===== config.mk =====
export PLATFORM = ihp-sg13g2
export DESIGN_NAME = instr_fetch_flat
export DESIGN_NICKNAME = d
export VERILOG_FILES = /design/src/rtl/mips_pkg.sv /design/src/rtl/instr_fetch_if.sv /design/src/rtl/fetch_skid_buf.sv /design/src/rtl/instr_fetch.sv /design/src/flat_wrapper.sv
export SDC_FILE = /design/constraint.sdc
export NUM_CORES = 1
export LEC_CHECK = 0
export ABC_AREA = 1
export BUFFER_PORTS_ARGS = -buffer_cell sg13g2_buf_2
export CAP_MARGIN = 40
export CELL_PAD_IN_SITES_DETAIL_PLACEMENT = 1
export CELL_PAD_IN_SITES_GLOBAL_PLACEMENT = 2
export CORE_MARGIN = 22
export CORE_UTILIZATION = 32
export CTS_CLUSTER_DIAMETER = 60
export DETAILED_ROUTE_END_ITERATION = 8
export PLACE_DENSITY = 0.8
export SLEW_MARGIN = 10
export SYNTH_ARGS = -nofsm -noshare
export SYNTH_HDL_FRONTEND = slang
export SYNTH_SLANG_ARGS = --single-unit

===== constraint.sdc =====
create_clock -name CLK -period 1.7 [get_ports CLK]
set_clock_uncertainty 0.15 [all_clocks]
set_input_delay 0.17 -clock CLK [delete_from_list [all_inputs] [get_ports CLK]]
set_output_delay 0.17 -clock CLK [all_outputs]
set_load 0.01 [all_outputs]

===== src/rtl/mips_pkg.sv =====
// Shared fetch-stage types and constants for the MIPS core.
// Used by instr_fetch and fetch_skid_buf.
package mips_pkg;

    typedef enum logic [1:0] {
        IDLE,
        FETCH,
        FULL,
        DRAIN
    } fetch_state_t;

    localparam logic [31:0] NOP_INSTR    = 32'h0000_0000;
    localparam int          WORD_BYTES   = 4;
    localparam logic [31:0] DEF_RESET_PC = 32'h0000_0000;

endpackage


===== src/rtl/instr_fetch_if.sv =====
// Instruction-memory req/ack bus between fetch (master) and memory (slave).
// Request is held until IM_Ack; IM_RData is valid in the ack cycle.
interface instr_fetch_if #(
    parameter int WL = 32
);

    logic          IM_Req;
    logic [WL-1:0] IM_Addr;
    logic          IM_Ack;
    logic [31:0]   IM_RData;

    modport master (
        output IM_Req,
        output IM_Addr,
        input  IM_Ack,
        input  IM_RData
    );

    modport slave (
        input  IM_Req,
        input  IM_Addr,
        output IM_Ack,
        output IM_RData
    );

endinterface


===== src/rtl/fetch_skid_buf.sv =====
// One-entry {instr, pcplus4} holding register for the fetch stage.
// Flush wins over load, load wins over pop.
module fetch_skid_buf
    import mips_pkg::*;
#(
    parameter int WL = 32
) (
    input  logic          clk,
    input  logic          rst_n,
    input  logic          load,
    input  logic          pop,
    input  logic          flush,
    input  logic [31:0]   instr_in,
    input  logic [WL-1:0] pc4_in,
    output logic [31:0]   instr,
    output logic [WL-1:0] pc4,
    output logic          full
);

    always_ff @(posedge clk or negedge rst_n) begin
        if (!rst_n) begin
            full  <= 1'b0;
            instr <= NOP_INSTR;
            pc4   <= '0;
        end else if (flush) begin
            full <= 1'b0;
        end else if (load) begin
            full  <= 1'b1;
            instr <= instr_in;
            pc4   <= pc4_in;
        end else if (pop) begin
            full <= 1'b0;
        end
    end

endmodule


===== src/rtl/instr_fetch.sv =====
// Fetch stage: owns the PC, fetches over a req/ack bus, one-entry skid.
// Define BRANCH_DELAY_SLOT_EN to keep one delay-slot instruction on Redir.
module instr_fetch
    import mips_pkg::*;
#(
    parameter int            WL       = 32,
    parameter logic [WL-1:0] RESET_PC = WL'(DEF_RESET_PC)
) (
    input  logic          CLK,
    input  logic          RST_N,
    instr_fetch_if.master im,
    input  logic          Stall,
    input  logic          Redir,
    input  logic [WL-1:0] RedirPC,
    output logic [31:0]   Instr,
    output logic [15:0]   Imm,
    output logic [WL-1:0] PCPlus4,
    output logic          Valid
);

    fetch_state_t  state;
    logic [WL-1:0] pc;
    logic [WL-1:0] pc_nxt4;
    logic [WL-1:0] tgt;
    logic          consume;
    logic          acc;
    logic          skid_load;
    logic          skid_pop;
    logic          skid_full;
    logic [31:0]   skid_instr;
    logic [WL-1:0] skid_pc4;
`ifdef BRANCH_DELAY_SLOT_EN
    logic          pend_vld;
    logic [WL-1:0] pend_pc;
`endif

    assign pc_nxt4     = pc + WL'(WORD_BYTES);
    assign tgt         = RedirPC & ~(WL'(3));
    assign im.IM_Req   = (state == FETCH) || (state == DRAIN);
    assign im.IM_Addr  = pc;
    assign Imm         = Instr[15:0];
    assign consume     = Valid && !Stall;
    assign acc         = im.IM_Req && im.IM_Ack;

    assign skid_load = !Redir && (state == FETCH) && acc
                       && Valid && Stall;
    assign skid_pop  = !Redir && (state == FULL) && skid_full
                       && consume;

    fetch_skid_buf #(
        .WL (WL)
    ) u_skid (
        .clk      (CLK),
        .rst_n    (RST_N),
        .load     (skid_load),
        .pop      (skid_pop),
        .flush    (Redir),
        .instr_in (im.IM_RData),
        .pc4_in   (pc_nxt4),
        .instr    (skid_instr),
        .pc4      (skid_pc4),
        .full     (skid_full)
    );

    always_ff @(posedge CLK or negedge RST_N) begin
        if (!RST_N) begin
            state   <= IDLE;
            pc      <= RESET_PC;
            Valid   <= 1'b0;
            Instr   <= NOP_INSTR;
            PCPlus4 <= '0;
`ifdef BRANCH_DELAY_SLOT_EN
            pend_vld <= 1'b0;
            pend_pc  <= '0;
`endif
        end else if (Redir) begin
`ifdef BRANCH_DELAY_SLOT_EN
            // Current output is the slot; otherwise the in-flight word is.
            if (Valid) begin
                Valid    <= Stall;
                pc       <= tgt;
                pend_vld <= 1'b0;
                state    <= (im.IM_Req && !im.IM_Ack) ? DRAIN : FETCH;
            end else if (state == FETCH && acc) begin
                Instr    <= im.IM_RData;
                PCPlus4  <= pc_nxt4;
                Valid    <= 1'b1;
                pc       <= tgt;
                pend_vld <= 1'b0;
            end else if (state == FETCH || state == IDLE) begin
                pend_pc  <= tgt;
                pend_vld <= 1'b1;
                state    <= FETCH;
            end else begin
                pc    <= tgt;
                state <= (im.IM_Req && !im.IM_Ack) ? DRAIN : FETCH;
            end
`else
            Valid <= 1'b0;
            pc    <= tgt;
            state <= (im.IM_Req && !im.IM_Ack) ? DRAIN : FETCH;
`endif
        end else begin
            case (state)
                IDLE: state <= FETCH;
                FETCH: begin
                    if (acc) begin
                        if (Valid && Stall) begin
                            state <= FULL;
                        end else begin
                            Instr   <= im.IM_RData;
                            PCPlus4 <= pc_nxt4;
                            Valid   <= 1'b1;
                        end
`ifdef BRANCH_DELAY_SLOT_EN
                        pc       <= pend_vld ? pend_pc : pc_nxt4;
                        pend_vld <= 1'b0;
`else
                        pc <= pc_nxt4;
`endif
                    end else if (consume) begin
                        Valid <= 1'b0;
                    end
                end
                FULL: begin
                    if (skid_pop) begin
                        Instr   <= skid_instr;
                        PCPlus4 <= skid_pc4;
                        state   <= FETCH;
                    end
                end
                DRAIN: begin
                    if (consume) Valid <= 1'b0;
                    if (im.IM_Ack) state <= FETCH;
                end
                default: state <= IDLE;
            endcase
        end
    end

endmodule

===== src/flat_wrapper.sv =====
// flat-port wrapper written by rule: the top's interface ports become plain ports
module instr_fetch_flat import mips_pkg::*;
#(
    parameter int            WL       = 32,
    parameter logic [WL-1:0] RESET_PC = WL'(DEF_RESET_PC)
)
  (CLK, RST_N, Stall, Redir, RedirPC, Instr, Imm, PCPlus4, Valid, im_IM_Req, im_IM_Addr, im_IM_Ack, im_IM_RData);
  instr_fetch_if #(.WL(WL)) im_i ();
  input  logic CLK;
  input  logic RST_N;
  input  logic Stall;
  input  logic Redir;
  input  logic [WL-1:0] RedirPC;
  output logic [31:0] Instr;
  output logic [15:0] Imm;
  output logic [WL-1:0] PCPlus4;
  output logic Valid;
  output wire logic [$bits(im_i.IM_Req)-1:0] im_IM_Req;
  output wire logic [$bits(im_i.IM_Addr)-1:0] im_IM_Addr;
  input wire logic [$bits(im_i.IM_Ack)-1:0] im_IM_Ack;
  input wire logic [$bits(im_i.IM_RData)-1:0] im_IM_RData;
  assign im_IM_Req = im_i.IM_Req;
  assign im_IM_Addr = im_i.IM_Addr;
  assign im_i.IM_Ack = im_IM_Ack;
  assign im_i.IM_RData = im_IM_RData;
  instr_fetch #(.WL(WL), .RESET_PC(RESET_PC)) u_core (.CLK(CLK), .RST_N(RST_N), .im(im_i), .Stall(Stall), .Redir(Redir), .RedirPC(RedirPC), .Instr(Instr), .Imm(Imm), .PCPlus4(PCPlus4), .Valid(Valid));
endmodule

==> results of run 1 <==
-- sequential cells by signal, indices dropped and copies added (netlist names) --
signal and flops:
u_core.Instr 32, u_core.u_skid.instr 32, u_core.PCPlus4 30, u_core.im.IM_Addr 30, u_core.u_skid.pc4 30, u_core.state 2, u_core.Valid 1, u_core.u_skid.full 1
-- worst min path at each step --
| stage | from | endpoint | slack (ps) | cells past startpoint |
|---|---|---|---|---|
| after global placement | u_core.Instr[24]$_DFFE_PN0P_ | u_core.Instr[24]$_DFFE_PN0P_ | 130 | 2 |
| after global routing | im_IM_RData[3] | u_core.u_skid.instr[3]$_DFFE_PN0P_ | 140 | 4 |
| after floorplan | RST_N | u_core.Instr[0]$_DFFE_PN0P_ | 120 | 0 |
| after detailed placement | u_core.u_skid.instr[11]$_DFFE_PN0P_ | u_core.u_skid.instr[11]$_DFFE_PN0P_ | 130 | 2 |
| after CTS | RST_N | u_core.Instr[2]$_DFFE_PN0P_ | 30 | 2 |
| final | u_core.Instr[20]$_DFFE_PN0P_ | u_core.Instr[20]$_DFFE_PN0P_ | 140 | 2 |
-- cell families (layout without fill, tap and decap cells) --
| logic type | after synthesis | count (layout) | share of synthesized area (%) |
|---|---|---|---|
| flops | 158 | 158 | 56.9 |
| other cells | 1 | 4 | 0.0533 |
| compound gates | 263 | 263 | 18.3 |
| xor+xnor | 17 | 17 | 1.81 |
| buf+inv | 180 | 554 | 8.44 |
| simple gates | 249 | 249 | 14.5 |
-- area by class of cell --
cell class | instances | area, um2
inverter | 108 | 604
sequential | 158 | 7750
tie | 4 | 29.0
clock buffer | 50 | 1510
multi-input combinational | 529 | 4780
fill | 2889 | 23400
timing repair buffer | 394 | 3930
clock inverter | 2 | 10.9
-- metrics by stage --
step | worst slack, ps | util, % | cell area [um2] | TNS [ps]
CTS | -135 | 44.0 | 18500 | -1500
global placement | -109 | 37.6 | 15800 | -1340
finish | -192 | 44.3 | 18600 | -2660
floorplan | -158 | - | 13600 | -1910
global route | -343 | 44.3 | 18600 | -7630
detailed placement | -178 | 37.6 | 15800 | -2960
-- critical path, stage by stage (launching register included) --
cell and delay (ps):
dfrbpq_2 200, inv_1 50, nor3_2 110, nand4_1 160, nor3_2 110, nand3_1 160
nor3_2 120, nand3_1 160, nor3_2 190, nand2_2 130, nand2_2 50, nand3_1 80
nand2_1 60, nand2_1 50
-- layout by cell type (no fill, tap or decap), types with 6 or more instances in the layout --
cell           instances
inv_2                  6
buf_4                  6
buf_1                121
nor3_2                 7
nor3_1                 7
buf_16                16
o21ai_1              121
nand3_1               13
buf_2                198
a21oi_2                6
nor2_1                72
inv_1                103
buf_8                 37
a21oi_1               88
nand2_1              122
xnor2_1               11
xor2_1                 6
dfrbpq_1             154
a21o_1                 8
nand2_2               10
a22oi_1               40
dlygate4sd3_1         66
-- what timing repair did --
item | in CTS | in global routing
hold buffers | 65 | 1
setup endpoints to repair | 29 | 57
pin swaps | 1 | 2
setup buffers | 8 | 4
endpoints found under the hold margin | 98 | 3
resized for setup | 13 | 20
-- where the power goes --
part	switching, uW	internal, uW	total [uW]
Combinational	1040	874	1910
Sequential	395	6390	6790
Clock	1280	2800	4090
Total	2710	10100	12800
-- per-layer routing --
layer | track usage (%) | share of wire, % | up-vias
Metal4 | 0 | 0.61 | 0
Metal1 | - | - | 3717
Metal5 | 0 | 0 | -
Metal2 | 17.9 | 52 | 3300
Metal3 | 13.1 | 47 | 41
==> flow_summary.html, run 1 <==
<table>
<tr><th>Metric</th><th>Value</th></tr>
<tr><th colspan="2">Status</th></tr>
<tr><td>Outcome</td><td>finished, violations left</td></tr>
<tr><td>Violated checks</td><td>max-fanout violations, negative setup slack</td></tr>
<tr><th colspan="2">Route</th></tr>
<tr><td>Post-detailed-route DRC marker count</td><td>0</td></tr>
<tr><td>Total Wirelength</td><td>36.1 mm</td></tr>
<tr><td>Detail-routed net length per standard cell</td><td>29.0 um</td></tr>
<tr><td>Metal2 layer wirelength in the final routing</td><td>18.8 mm</td></tr>
<tr><td>Average via count per standard cell</td><td>5.67</td></tr>
<tr><td>Metal3 Routed Length</td><td>17.1 mm</td></tr>
<tr><td>WL Metal4</td><td>219 um</td></tr>
<tr><td>Violation count after the first detailed-route iteration</td><td>237</td></tr>
<tr><td>Final antenna-violating net count</td><td>0</td></tr>
<tr><td>First-pass DRT Iterations</td><td>4</td></tr>
<tr><td>Vias</td><td>7058</td></tr>
<tr><th colspan="2">Layout</th></tr>
<tr><td>Number of diodes added for antenna fixing</td><td>0</td></tr>
<tr><td>Share of cells above drive strength 1</td><td>23.9%</td></tr>
<tr><td>Area growth from synthesis to layout</td><td>36.8%</td></tr>
<tr><td>Nets@finish</td><td>1313</td></tr>
<tr><td>Final standard cell count with taps included and fillers excluded</td><td>1245</td></tr>
<tr><th colspan="2">Critical path</th></tr>
<tr><td>Biggest fanout along the worst timing path</td><td>4</td></tr>
<tr><td>Startpoint of the most critical register-to-register path</td><td>u_core.im.IM_Addr[4]$_DFFE_PN0P_</td></tr>
<tr><td>Data arrival, critical path</td><td>2000 ps</td></tr>
<tr><td>Critical register-to-register path endpoint</td><td>u_core.PCPlus4[31]$_DFFE_PN0P_</td></tr>
<tr><td>Startpoint-to-endpoint class of the critical path</td><td>reg2reg</td></tr>
<tr><td>Number of cells traversed by the worst register-to-register path</td><td>13</td></tr>
<tr><td>Critical path capture point type</td><td>flip-flop</td></tr>
<tr><td>Setup slack, reg-to-reg</td><td>-190 ps</td></tr>
<tr><td>Last element of the critical path</td><td>u_core.PCPlus4[31]$_DFFE_PN0P_</td></tr>
<tr><td>Category of the worst setup path launch point</td><td>flip-flop</td></tr>
<tr><td>Beginning of the critical path</td><td>u_core.im.IM_Addr[4]$_DFFE_PN0P_</td></tr>
<tr><td>Worst EP required</td><td>1810 ps</td></tr>
<tr><th colspan="2">Floorplan</th></tr>
<tr><td>Chip height</td><td>250 um</td></tr>
<tr><td>Horiz. Die Dim</td><td>250 um</td></tr>
<tr><td>Number of top-level pins</td><td>183</td></tr>
<tr><td>Core Rows</td><td>54</td></tr>
<tr><td>Taps Inserted</td><td>0</td></tr>
<tr><td>Starting density of the core</td><td>32.4%</td></tr>
<tr><td>Core box area</td><td>42000 um2</td></tr>
<tr><td>Area enclosed by the die boundary</td><td>62600 um2</td></tr>
<tr><th colspan="2">Global route</th></tr>
<tr><td>Vias in the first global route</td><td>7814</td></tr>
<tr><td>GRT overflow</td><td>0</td></tr>
<tr><td>Antenna violations before repair</td><td>0</td></tr>
<tr><td>Pin count of the biggest net entering global routing</td><td>17</td></tr>
<tr><td>First-pass GRT wire length</td><td>54.9 mm</td></tr>
<tr><td>Total Routing Usage GR</td><td>7.65%</td></tr>
<tr><th colspan="2">Timing</th></tr>
<tr><td>Final critical-path share of the clock period</td><td>111%</td></tr>
<tr><td>Remaining max-slew budget at the tightest pin</td><td>90.3%</td></tr>
<tr><td>Max-fanout violation count</td><td>1</td></tr>
<tr><td>Worst-case hold slack</td><td>138 ps</td></tr>
<tr><td>Shortest period the worst path allows</td><td>1890 ps</td></tr>
<tr><td>Setup violators final</td><td>27</td></tr>
<tr><td>Hold violation total from the final report</td><td>0</td></tr>
<tr><td>RSZ-0062 raised after global routing</td><td>yes</td></tr>
<tr><td>Final worst setup slack</td><td>-192 ps</td></tr>
<tr><td>Max Freq</td><td>0.529 GHz</td></tr>
<tr><td>Transition time of the tightest slew-check pin</td><td>243 ps</td></tr>
<tr><td>Final slew viol count</td><td>0</td></tr>
<tr><th colspan="2">Synth</th></tr>
<tr><td>Cells after Synth</td><td>868</td></tr>
<tr><td>Post-synthesis register bit count</td><td>158</td></tr>
<tr><td>Syn Std Cell Area</td><td>13600 um2</td></tr>
<tr><td>Cell type contributing the most total cell area after synthesis</td><td>dfrbpq_1</td></tr>
<tr><td>Main synth FF type</td><td>dfrbpq_1</td></tr>
<tr><td>Top cells by area, synth</td><td>dfrbpq_1, o21ai_1, nand2_1</td></tr>
<tr><td>Most frequent cells after synthesis</td><td>dfrbpq_1, nand2_1, o21ai_1, inv_1, a21oi_1</td></tr>
<tr><td>Most used standard cell by instance count after synthesis</td><td>dfrbpq_1</td></tr>
<tr><td>Number of synthesis warnings</td><td>1</td></tr>
<tr><td>Syn Area/Cell</td><td>15.7 um2</td></tr>
<tr><td>Fraction of synthesized cell area taken by the top area cell type</td><td>56.9%</td></tr>
<tr><td>Part of the Yosys area used for sequential elements</td><td>56.9%</td></tr>
<tr><td>Count of cell types in the netlist</td><td>25</td></tr>
<tr><th colspan="2">Clock network</th></tr>
<tr><td>Total number of H-tree levels</td><td>5</td></tr>
<tr><td>Clock latency on the worst-skew pair</td><td>380 ps</td></tr>
<tr><td>Clock Path Buffers</td><td>3</td></tr>
<tr><td>Number of clock sinks</td><td>158</td></tr>
<tr><td>TritonCTS buffer count</td><td>49</td></tr>
<tr><td>CTS tree</td><td>built</td></tr>
<tr><td>Reg clk slew, reported paths</td><td>30 ps</td></tr>
<tr><td>CTS root buf</td><td>buf_8</td></tr>
<tr><th colspan="2">Power</th></tr>
<tr><td>PD cells</td><td>687 nW/um2</td></tr>
<tr><td>Sum of internal, switching and leakage power</td><td>12800 uW</td></tr>
<tr><td>Leak Pwr</td><td>1.49 uW</td></tr>
<tr><td>Worst ir drop on vdd</td><td>11200 uV</td></tr>
<tr><th colspan="2">Min path</th></tr>
<tr><td>HP Class</td><td>reg2reg</td></tr>
<tr><th colspan="2">Placement</th></tr>
<tr><td>Port Buffer Count</td><td>176</td></tr>
<tr><td>Dpl hpwl</td><td>27.5 mm</td></tr>
<tr><td>Gpl congestion</td><td>0.555</td></tr>
<tr><td>Placed cell count</td><td>1116</td></tr>
<tr><th colspan="2">Job</th></tr>
<tr><td>Number of maximum-capacitance constraint violations</td><td>0</td></tr>
</table>
(Power assumes the default switching activity.)
==> run 2, diff against run 1 <==
CORE_UTILIZATION = 38   (was 32)
PLACE_DENSITY = 0.89   (was 0.8)
clock period = 2.2 ns   (was 1.7 ns; I/O delays follow)
==> run 2 against run 1 <==
Net effect: the run ends with max-fanout violations unresolved; flip-flop and latch count unchanged; final cell count down 3.2%; die area down 13%; first-iteration DRC count down 16%; sequential power down 23%; routed wire length down 4.5%; core utilization up 7.3 points; largest power group unchanged; count of clock-buffer cells in the layout down 1; via count down 3.0%; clock power down 24%; register-to-register slack better by 290 ps; sequential share of layout area up 1.2 points.
==> flow_summary.html, run 2 (same netlist as run 1, synthesis figures left out) <==
<table>
<tr><th>Metric</th><th>Value</th></tr>
<tr><th colspan="2">Global route</th></tr>
<tr><td>Antenna violations before repair</td><td>0</td></tr>
<tr><td>Total Routing Usage GR</td><td>8.32%</td></tr>
<tr><td>First-pass GRT wire length</td><td>52.4 mm</td></tr>
<tr><td>GRT overflow</td><td>0</td></tr>
<tr><td>Vias in the first global route</td><td>7409</td></tr>
<tr><td>Pin count of the biggest net entering global routing</td><td>17</td></tr>
<tr><th colspan="2">Min path</th></tr>
<tr><td>HP Class</td><td>in2reg</td></tr>
<tr><th colspan="2">Timing</th></tr>
<tr><td>Max Freq</td><td>0.477 GHz</td></tr>
<tr><td>Transition time of the tightest slew-check pin</td><td>411 ps</td></tr>
<tr><td>Max-fanout violation count</td><td>1</td></tr>
<tr><td>Shortest period the worst path allows</td><td>2100 ps</td></tr>
<tr><td>Remaining max-slew budget at the tightest pin</td><td>83.6%</td></tr>
<tr><td>Final slew viol count</td><td>0</td></tr>
<tr><td>Final sum of negative setup slack</td><td>0 ps</td></tr>
<tr><td>Hold violation total from the final report</td><td>0</td></tr>
<tr><td>Final critical-path share of the clock period</td><td>95.3%</td></tr>
<tr><td>Setup violators final</td><td>0</td></tr>
<tr><td>Final worst setup slack</td><td>102 ps</td></tr>
<tr><th colspan="2">Floorplan</th></tr>
<tr><td>Core box area</td><td>35000 um2</td></tr>
<tr><td>Area enclosed by the die boundary</td><td>54400 um2</td></tr>
<tr><td>Horiz. Die Dim</td><td>233 um</td></tr>
<tr><td>Starting density of the core</td><td>38.8%</td></tr>
<tr><td>Number of top-level pins</td><td>183</td></tr>
<tr><td>Taps Inserted</td><td>0</td></tr>
<tr><td>Chip height</td><td>233 um</td></tr>
<tr><td>Core Rows</td><td>49</td></tr>
<tr><th colspan="2">Clock network</th></tr>
<tr><td>Reg clk slew, reported paths</td><td>30 ps</td></tr>
<tr><td>CTS root buf</td><td>buf_8</td></tr>
<tr><td>TritonCTS buffer count</td><td>49</td></tr>
<tr><td>CTS tree</td><td>built</td></tr>
<tr><td>Total number of H-tree levels</td><td>5</td></tr>
<tr><td>Number of clock sinks</td><td>158</td></tr>
<tr><td>Clock latency on the worst-skew pair</td><td>370 ps</td></tr>
<tr><td>Clock Path Buffers</td><td>3</td></tr>
<tr><th colspan="2">Route</th></tr>
<tr><td>First-pass DRT Iterations</td><td>4</td></tr>
<tr><td>Post-detailed-route DRC marker count</td><td>0</td></tr>
<tr><td>Violation count after the first detailed-route iteration</td><td>200</td></tr>
<tr><td>Detail-routed net length per standard cell</td><td>28.7 um</td></tr>
<tr><td>Final antenna-violating net count</td><td>0</td></tr>
<tr><td>Average via count per standard cell</td><td>5.68</td></tr>
<tr><td>Total Wirelength</td><td>34.5 mm</td></tr>
<tr><td>Vias</td><td>6847</td></tr>
<tr><th colspan="2">Critical path</th></tr>
<tr><td>Data arrival, critical path</td><td>2180 ps</td></tr>
<tr><td>Startpoint-to-endpoint class of the critical path</td><td>reg2reg</td></tr>
<tr><td>Worst EP required</td><td>2290 ps</td></tr>
<tr><td>Category of the worst setup path launch point</td><td>flip-flop</td></tr>
<tr><td>Critical path capture point type</td><td>flip-flop</td></tr>
<tr><td>Biggest fanout along the worst timing path</td><td>5</td></tr>
<tr><th colspan="2">Layout</th></tr>
<tr><td>Commonest non-fill, non-tap cells in the layout</td><td>buf_2, dfrbpq_1, nand2_1</td></tr>
<tr><td>Final standard cell count with taps included and fillers excluded</td><td>1205</td></tr>
<tr><td>Commonest non-fill, non-tap cell in the layout</td><td>buf_2</td></tr>
<tr><td>Number of diodes added for antenna fixing</td><td>0</td></tr>
<tr><td>Multi-input gate area</td><td>4710 um2</td></tr>
<tr><td>Nets@finish</td><td>1274</td></tr>
<tr><td>Share of cells above drive strength 1</td><td>20.2%</td></tr>
<tr><td>Largest registers</td><td>u_core.Instr (32), u_core.u_skid.instr (32)</td></tr>
<tr><td>Area growth from synthesis to layout</td><td>32.8%</td></tr>
<tr><td>Count of fill cells added during filler insertion</td><td>2366</td></tr>
<tr><td>Total area of sequential cells</td><td>7740 um2</td></tr>
<tr><th colspan="2">Power</th></tr>
<tr><td>Leak Pwr</td><td>1.08 uW</td></tr>
<tr><td>Combinational share of power</td><td>14.4%</td></tr>
<tr><td>PD cells</td><td>542 nW/um2</td></tr>
<tr><td>Flop pwr share</td><td>53.7%</td></tr>
<tr><td>Worst ir drop on vdd</td><td>9330 uV</td></tr>
<tr><td>Design internal power</td><td>7730 uW</td></tr>
<tr><td>Net switching share of the total power</td><td>21.0%</td></tr>
<tr><td>Fraction of power consumed by the clock network</td><td>31.9%</td></tr>
<tr><td>Switching Power</td><td>2050 uW</td></tr>
<tr><th colspan="2">Placement</th></tr>
<tr><td>Dpl hpwl</td><td>26.0 mm</td></tr>
<tr><td>Placed cell count</td><td>1079</td></tr>
<tr><td>Gpl congestion</td><td>0.578</td></tr>
<tr><td>Worst setup slack after placement</td><td>94.6 ps</td></tr>
<tr><td>Port Buffer Count</td><td>176</td></tr>
<tr><th colspan="2">Job</th></tr>
<tr><td>Number of maximum-capacitance constraint violations</td><td>0</td></tr>
<tr><th colspan="2">Status</th></tr>
<tr><td>Outcome</td><td>finished, violations left</td></tr>
<tr><td>Violated checks</td><td>max-fanout violations</td></tr>
</table>
run 2: changes by cell type in the layout (fill, tap and decap cells not counted), sizes merged:
cell,delta
dlygate4sd3,-2
buf,-38
run 2: final timing paths:
kind / from / endpoint / slack [ps] / cells past startpoint
worst max-delay path: u_core.im.IM_Addr[3]$_DFFE_PN0P_ / u_core.im.IM_Addr[28]$_DFFE_PN0P_ / 100 / 12
worst min-delay path: Redir / u_core.im.IM_Addr[25]$_DFFE_PN0P_ / 30 / 3
worst max register to register: u_core.im.IM_Addr[3]$_DFFE_PN0P_ / u_core.im.IM_Addr[28]$_DFFE_PN0P_ / 100 / 12
worst min register to register: u_core.PCPlus4[4]$_DFFE_PN0P_ / u_core.PCPlus4[4]$_DFFE_PN0P_ / 140 / 2
max in group asynchronous: RST_N / u_core.u_skid.instr[27]$_DFFE_PN0P_ / 1240 / 4
min in group asynchronous: RST_N / u_core.PCPlus4[9]$_DFFE_PN0P_ / 140 / 2
run 2: worst max-delay path, cell delays in order, from the launching register on:
cell      delay, ps
dfrbpq_1        230
nand2_2          90
nor3_2           90
nand4_1         200
nor3_2          210
nand3_1         150
nor3_2          150
nand3_1         120
buf_4           110
nor3_2          150
nand2_2         110
xnor2_1         130
o21ai_1          90
run 2: final cells by class:
| type | count | share of cell area [%] |
|---|---|---|
| clock buffer | 49 | 8.32 |
| clock inverter | 2 | 0.0602 |
| inverter | 108 | 3.25 |
| multi-input combinational | 529 | 26.1 |
| sequential | 158 | 42.8 |
| tie | 4 | 0.161 |
| timing repair buffer | 355 | 19.3 |
run 2: metal layers:
layer / share of wire (%) / wire, um / global-route usage, % / vias up
Metal1: - / - / - / 3635
Metal2: 55 / 19000 / 20.7 / 3151
Metal3: 44 / 15200 / 13.3 / 61
Metal4: 0.98 / 337 / 0.0646 / 0
Metal5: 0 / 0 / 0 / -
run 2: what timing repair did:
action / 4_1_cts / 5_1_grt
setup endpoints to repair: 0 / 14
gates resized for setup: 0 / 1
endpoints found under the hold margin: 93 / 0
setup buffers: 0 / 11
hold buffers: 64 / 0
run 2: power by group through the flow:
stage          clock, uW  combinational (uW)  sequential, uW
2_1_floorplan          0                 627            5270
5_1_grt             3290                1580            5320
3_3_place_gp           0                1300            5260
6_report            3120                1410            5260
3_5_place_dp           0                1340            5280
4_1_cts             3160                1430            5250
run 2: through the flow:
step | area (um2) | hold WS [ps] | utilization (%) | power, uW
final | 18100 | 30.3 | 51.6 | 9790
after global routing | 18100 | 31.2 | 51.6 | 10200
after CTS | 18000 | 14.9 | 51.3 | 9850
after detailed placement | 15400 | 132 | 44.0 | 6620
after global placement | 15400 | 127 | 44.0 | 6560
after floorplan | 13600 | 119 | - | 5900
==> run 3, diff against run 2 <==
==> constraint.sdc (replaced) <==
create_clock -name CLK -period 2.2 [get_ports CLK]
set_clock_uncertainty 0.15 [all_clocks]
set_input_delay 0.11 -clock CLK [delete_from_list [all_inputs] [get_ports CLK]]
set_output_delay 0.11 -clock CLK [all_outputs]
set_load 0.01 [all_outputs]
==> run 3 against run 2 <==
Net effect: the run still ends with max-fanout violations unresolved; highest routed layer is now Metal5; combinational power about the same; count of clock-buffer cells in the layout unchanged; worst hold slack got worse by 18 ps; largest cell class unchanged.
==> flow_summary.html, run 3 (same netlist as run 1, synthesis figures left out) <==
<table>
<tr><th>Metric</th><th>Value</th></tr>
<tr><th colspan="2">Status</th></tr>
<tr><td>Outcome</td><td>finished, violations left</td></tr>
<tr><td>Violated checks</td><td>max-fanout violations</td></tr>
<tr><th colspan="2">Floorplan</th></tr>
<tr><td>Horiz. Die Dim</td><td>233 um</td></tr>
<tr><td>Core box area</td><td>35000 um2</td></tr>
<tr><td>Core Rows</td><td>49</td></tr>
<tr><td>Taps Inserted</td><td>0</td></tr>
<tr><td>Number of top-level pins</td><td>183</td></tr>
<tr><td>Area enclosed by the die boundary</td><td>54400 um2</td></tr>
<tr><td>Starting density of the core</td><td>38.8%</td></tr>
<tr><td>Chip height</td><td>233 um</td></tr>
<tr><th colspan="2">Clock network</th></tr>
<tr><td>Reg clk slew, reported paths</td><td>30 ps</td></tr>
<tr><td>CTS tree</td><td>built</td></tr>
<tr><td>Clock Path Buffers</td><td>3</td></tr>
<tr><td>Clock latency on the worst-skew pair</td><td>370 ps</td></tr>
<tr><td>Number of clock sinks</td><td>158</td></tr>
<tr><td>CTS root buf</td><td>buf_8</td></tr>
<tr><td>TritonCTS buffer count</td><td>49</td></tr>
<tr><td>Total number of H-tree levels</td><td>5</td></tr>
<tr><th colspan="2">Layout</th></tr>
<tr><td>Total area of sequential cells</td><td>7740 um2</td></tr>
<tr><td>Area growth from synthesis to layout</td><td>33.7%</td></tr>
<tr><td>Multi-input gate area</td><td>4710 um2</td></tr>
<tr><td>Share of cells above drive strength 1</td><td>20.3%</td></tr>
<tr><td>Commonest non-fill, non-tap cells in the layout</td><td>buf_2, dfrbpq_1, nand2_1</td></tr>
<tr><td>Largest registers</td><td>u_core.Instr (32), u_core.u_skid.instr (32)</td></tr>
<tr><td>Post-layout util</td><td>51.9%</td></tr>
<tr><td>Area of all placed cells without fillers</td><td>18200 um2</td></tr>
<tr><td>Nets@finish</td><td>1283</td></tr>
<tr><td>Number of diodes added for antenna fixing</td><td>0</td></tr>
<tr><td>Commonest non-fill, non-tap cell in the layout</td><td>buf_2</td></tr>
<tr><td>Count of fill cells added during filler insertion</td><td>2349</td></tr>
<tr><th colspan="2">Power</th></tr>
<tr><td>Design internal power</td><td>7740 uW</td></tr>
<tr><td>PD cells</td><td>539 nW/um2</td></tr>
<tr><td>Switching Power</td><td>2060 uW</td></tr>
<tr><td>Worst ir drop on vdd</td><td>12100 uV</td></tr>
<tr><td>Net switching share of the total power</td><td>21.0%</td></tr>
<tr><td>Leak Pwr</td><td>1.07 uW</td></tr>
<tr><td>Flop pwr share</td><td>53.6%</td></tr>
<tr><td>Combinational share of power</td><td>14.4%</td></tr>
<tr><td>Fraction of power consumed by the clock network</td><td>32.0%</td></tr>
<tr><th colspan="2">Critical path</th></tr>
<tr><td>Category of the worst setup path launch point</td><td>flip-flop</td></tr>
<tr><td>Worst EP required</td><td>2300 ps</td></tr>
<tr><td>Data arrival, critical path</td><td>2180 ps</td></tr>
<tr><td>Biggest fanout along the worst timing path</td><td>5</td></tr>
<tr><td>Critical path capture point type</td><td>flip-flop</td></tr>
<tr><td>Startpoint-to-endpoint class of the critical path</td><td>reg2reg</td></tr>
<tr><th colspan="2">Route</th></tr>
<tr><td>Post-detailed-route DRC marker count</td><td>0</td></tr>
<tr><td>Vias</td><td>6940</td></tr>
<tr><td>Average via count per standard cell</td><td>5.72</td></tr>
<tr><td>First-pass DRT Iterations</td><td>4</td></tr>
<tr><td>Final antenna-violating net count</td><td>0</td></tr>
<tr><td>Total Wirelength</td><td>34.4 mm</td></tr>
<tr><td>Detail-routed net length per standard cell</td><td>28.4 um</td></tr>
<tr><td>Violation count after the first detailed-route iteration</td><td>260</td></tr>
<tr><th colspan="2">Timing</th></tr>
<tr><td>Transition time of the tightest slew-check pin</td><td>474 ps</td></tr>
<tr><td>Remaining max-slew budget at the tightest pin</td><td>81.1%</td></tr>
<tr><td>Max-fanout violation count</td><td>1</td></tr>
<tr><td>Final slew viol count</td><td>0</td></tr>
<tr><td>Final worst setup slack</td><td>123 ps</td></tr>
<tr><td>Final critical-path share of the clock period</td><td>94.4%</td></tr>
<tr><td>Setup violators final</td><td>0</td></tr>
<tr><td>Hold violation total from the final report</td><td>0</td></tr>
<tr><td>Shortest period the worst path allows</td><td>2080 ps</td></tr>
<tr><td>Final sum of negative setup slack</td><td>0 ps</td></tr>
<tr><td>Max Freq</td><td>0.482 GHz</td></tr>
<tr><td>Worst-case hold slack</td><td>12.5 ps</td></tr>
<tr><th colspan="2">Global route</th></tr>
<tr><td>Antenna violations before repair</td><td>0</td></tr>
<tr><td>Pin count of the biggest net entering global routing</td><td>17</td></tr>
<tr><td>Total Routing Usage GR</td><td>8.43%</td></tr>
<tr><td>First-pass GRT wire length</td><td>53.1 mm</td></tr>
<tr><td>GRT overflow</td><td>0</td></tr>
<tr><td>Vias in the first global route</td><td>7608</td></tr>
<tr><th colspan="2">Placement</th></tr>
<tr><td>Dpl hpwl</td><td>26.0 mm</td></tr>
<tr><td>Gpl congestion</td><td>0.583</td></tr>
<tr><td>Placed inst area</td><td>15500 um2</td></tr>
<tr><td>Port Buffer Count</td><td>176</td></tr>
<tr><td>Worst setup slack after placement</td><td>107 ps</td></tr>
<tr><th colspan="2">Job</th></tr>
<tr><td>Number of maximum-capacitance constraint violations</td><td>0</td></tr>
<tr><th colspan="2">Min path</th></tr>
<tr><td>HP Class</td><td>in2reg</td></tr>
</table>
-- run 3: cell count changes in the layout (fill, tap and decap cells not counted), sizes merged --
cell / delta
buf: +4
dlygate4sd3: +5
-- run 3: area by class of cell --
| class | instances | area share (%) |
|---|---|---|
| clock buffer | 49 | 8.27 |
| clock inverter | 2 | 0.0598 |
| inverter | 108 | 3.23 |
| multi-input combinational | 529 | 25.9 |
| sequential | 158 | 42.6 |
| tie | 4 | 0.160 |
| timing repair buffer | 364 | 19.8 |
-- run 3: per-stage QoR --
step | total power [uW] | std cells
finish | 9810 | 1214
detailed placement | 6620 | 1082
floorplan | 5900 | 871
global placement | 6560 | 1082
global route | 10200 | 1214
CTS | 9860 | 1202
-- run 3: power by group through the flow --
stage                     Sequential [uW]  Combinational [uW]  Clock [uW]
after floorplan                      5270                 627           0
after global placement               5260                1300           0
after detailed placement             5280                1340           0
after CTS                            5260                1430        3170
after global routing                 5330                1590        3300
final                                5260                1410        3140
-- run 3: metal layers --
layer | vias up | part of all wire [%] | track usage (%) | routed length (um)
Metal1 | 3649 | - | - | -
Metal3 | 65 | 44 | 13.4 | 15000
Metal4 | 2 | 1.1 | 0.0565 | 366
Metal5 | - | 0.026 | 0 | 9
Metal2 | 3224 | 55 | 21.1 | 19000
-- run 3: path summary, 6_finish.rpt --
check | start | to | slack (ps) | cells past startpoint
max | u_core.im.IM_Addr[3]$_DFFE_PN0P_ | u_core.PCPlus4[22]$_DFFE_PN0P_ | 120 | 11
max reg2reg | u_core.im.IM_Addr[3]$_DFFE_PN0P_ | u_core.PCPlus4[22]$_DFFE_PN0P_ | 120 | 11
min reg2reg | u_core.Instr[31]$_DFFE_PN0P_ | u_core.Instr[31]$_DFFE_PN0P_ | 140 | 2
min | Redir | u_core.im.IM_Addr[29]$_DFFE_PN0P_ | 10 | 4
min in group asynchronous | RST_N | u_core.u_skid.pc4[14]$_DFFE_PN0P_ | 340 | 3
max in group asynchronous | RST_N | u_core.Instr[8]$_DFFE_PN0P_ | 940 | 5
-- run 3: timing repair --
| action | 4_1_cts | 5_1_grt |
|---|---|---|
| hold endpoints to repair | 111 | 0 |
| hold buffers | 69 | 0 |
| setup endpoints to repair | 0 | 20 |
| gates resized for setup | 0 | 2 |
| setup buffers | 0 | 12 |
-- run 3: critical path: stages, from the launching register on --
cell	delay (ps)
dfrbpq_2	210
nand3_1	160
nor3_2	190
nand4_1	200
nor3_2	180
nand4_1	240
nor3_2	200
buf_1	120
nor2_1	40
inv_1	60
a21oi_1	90
a21o_1	120
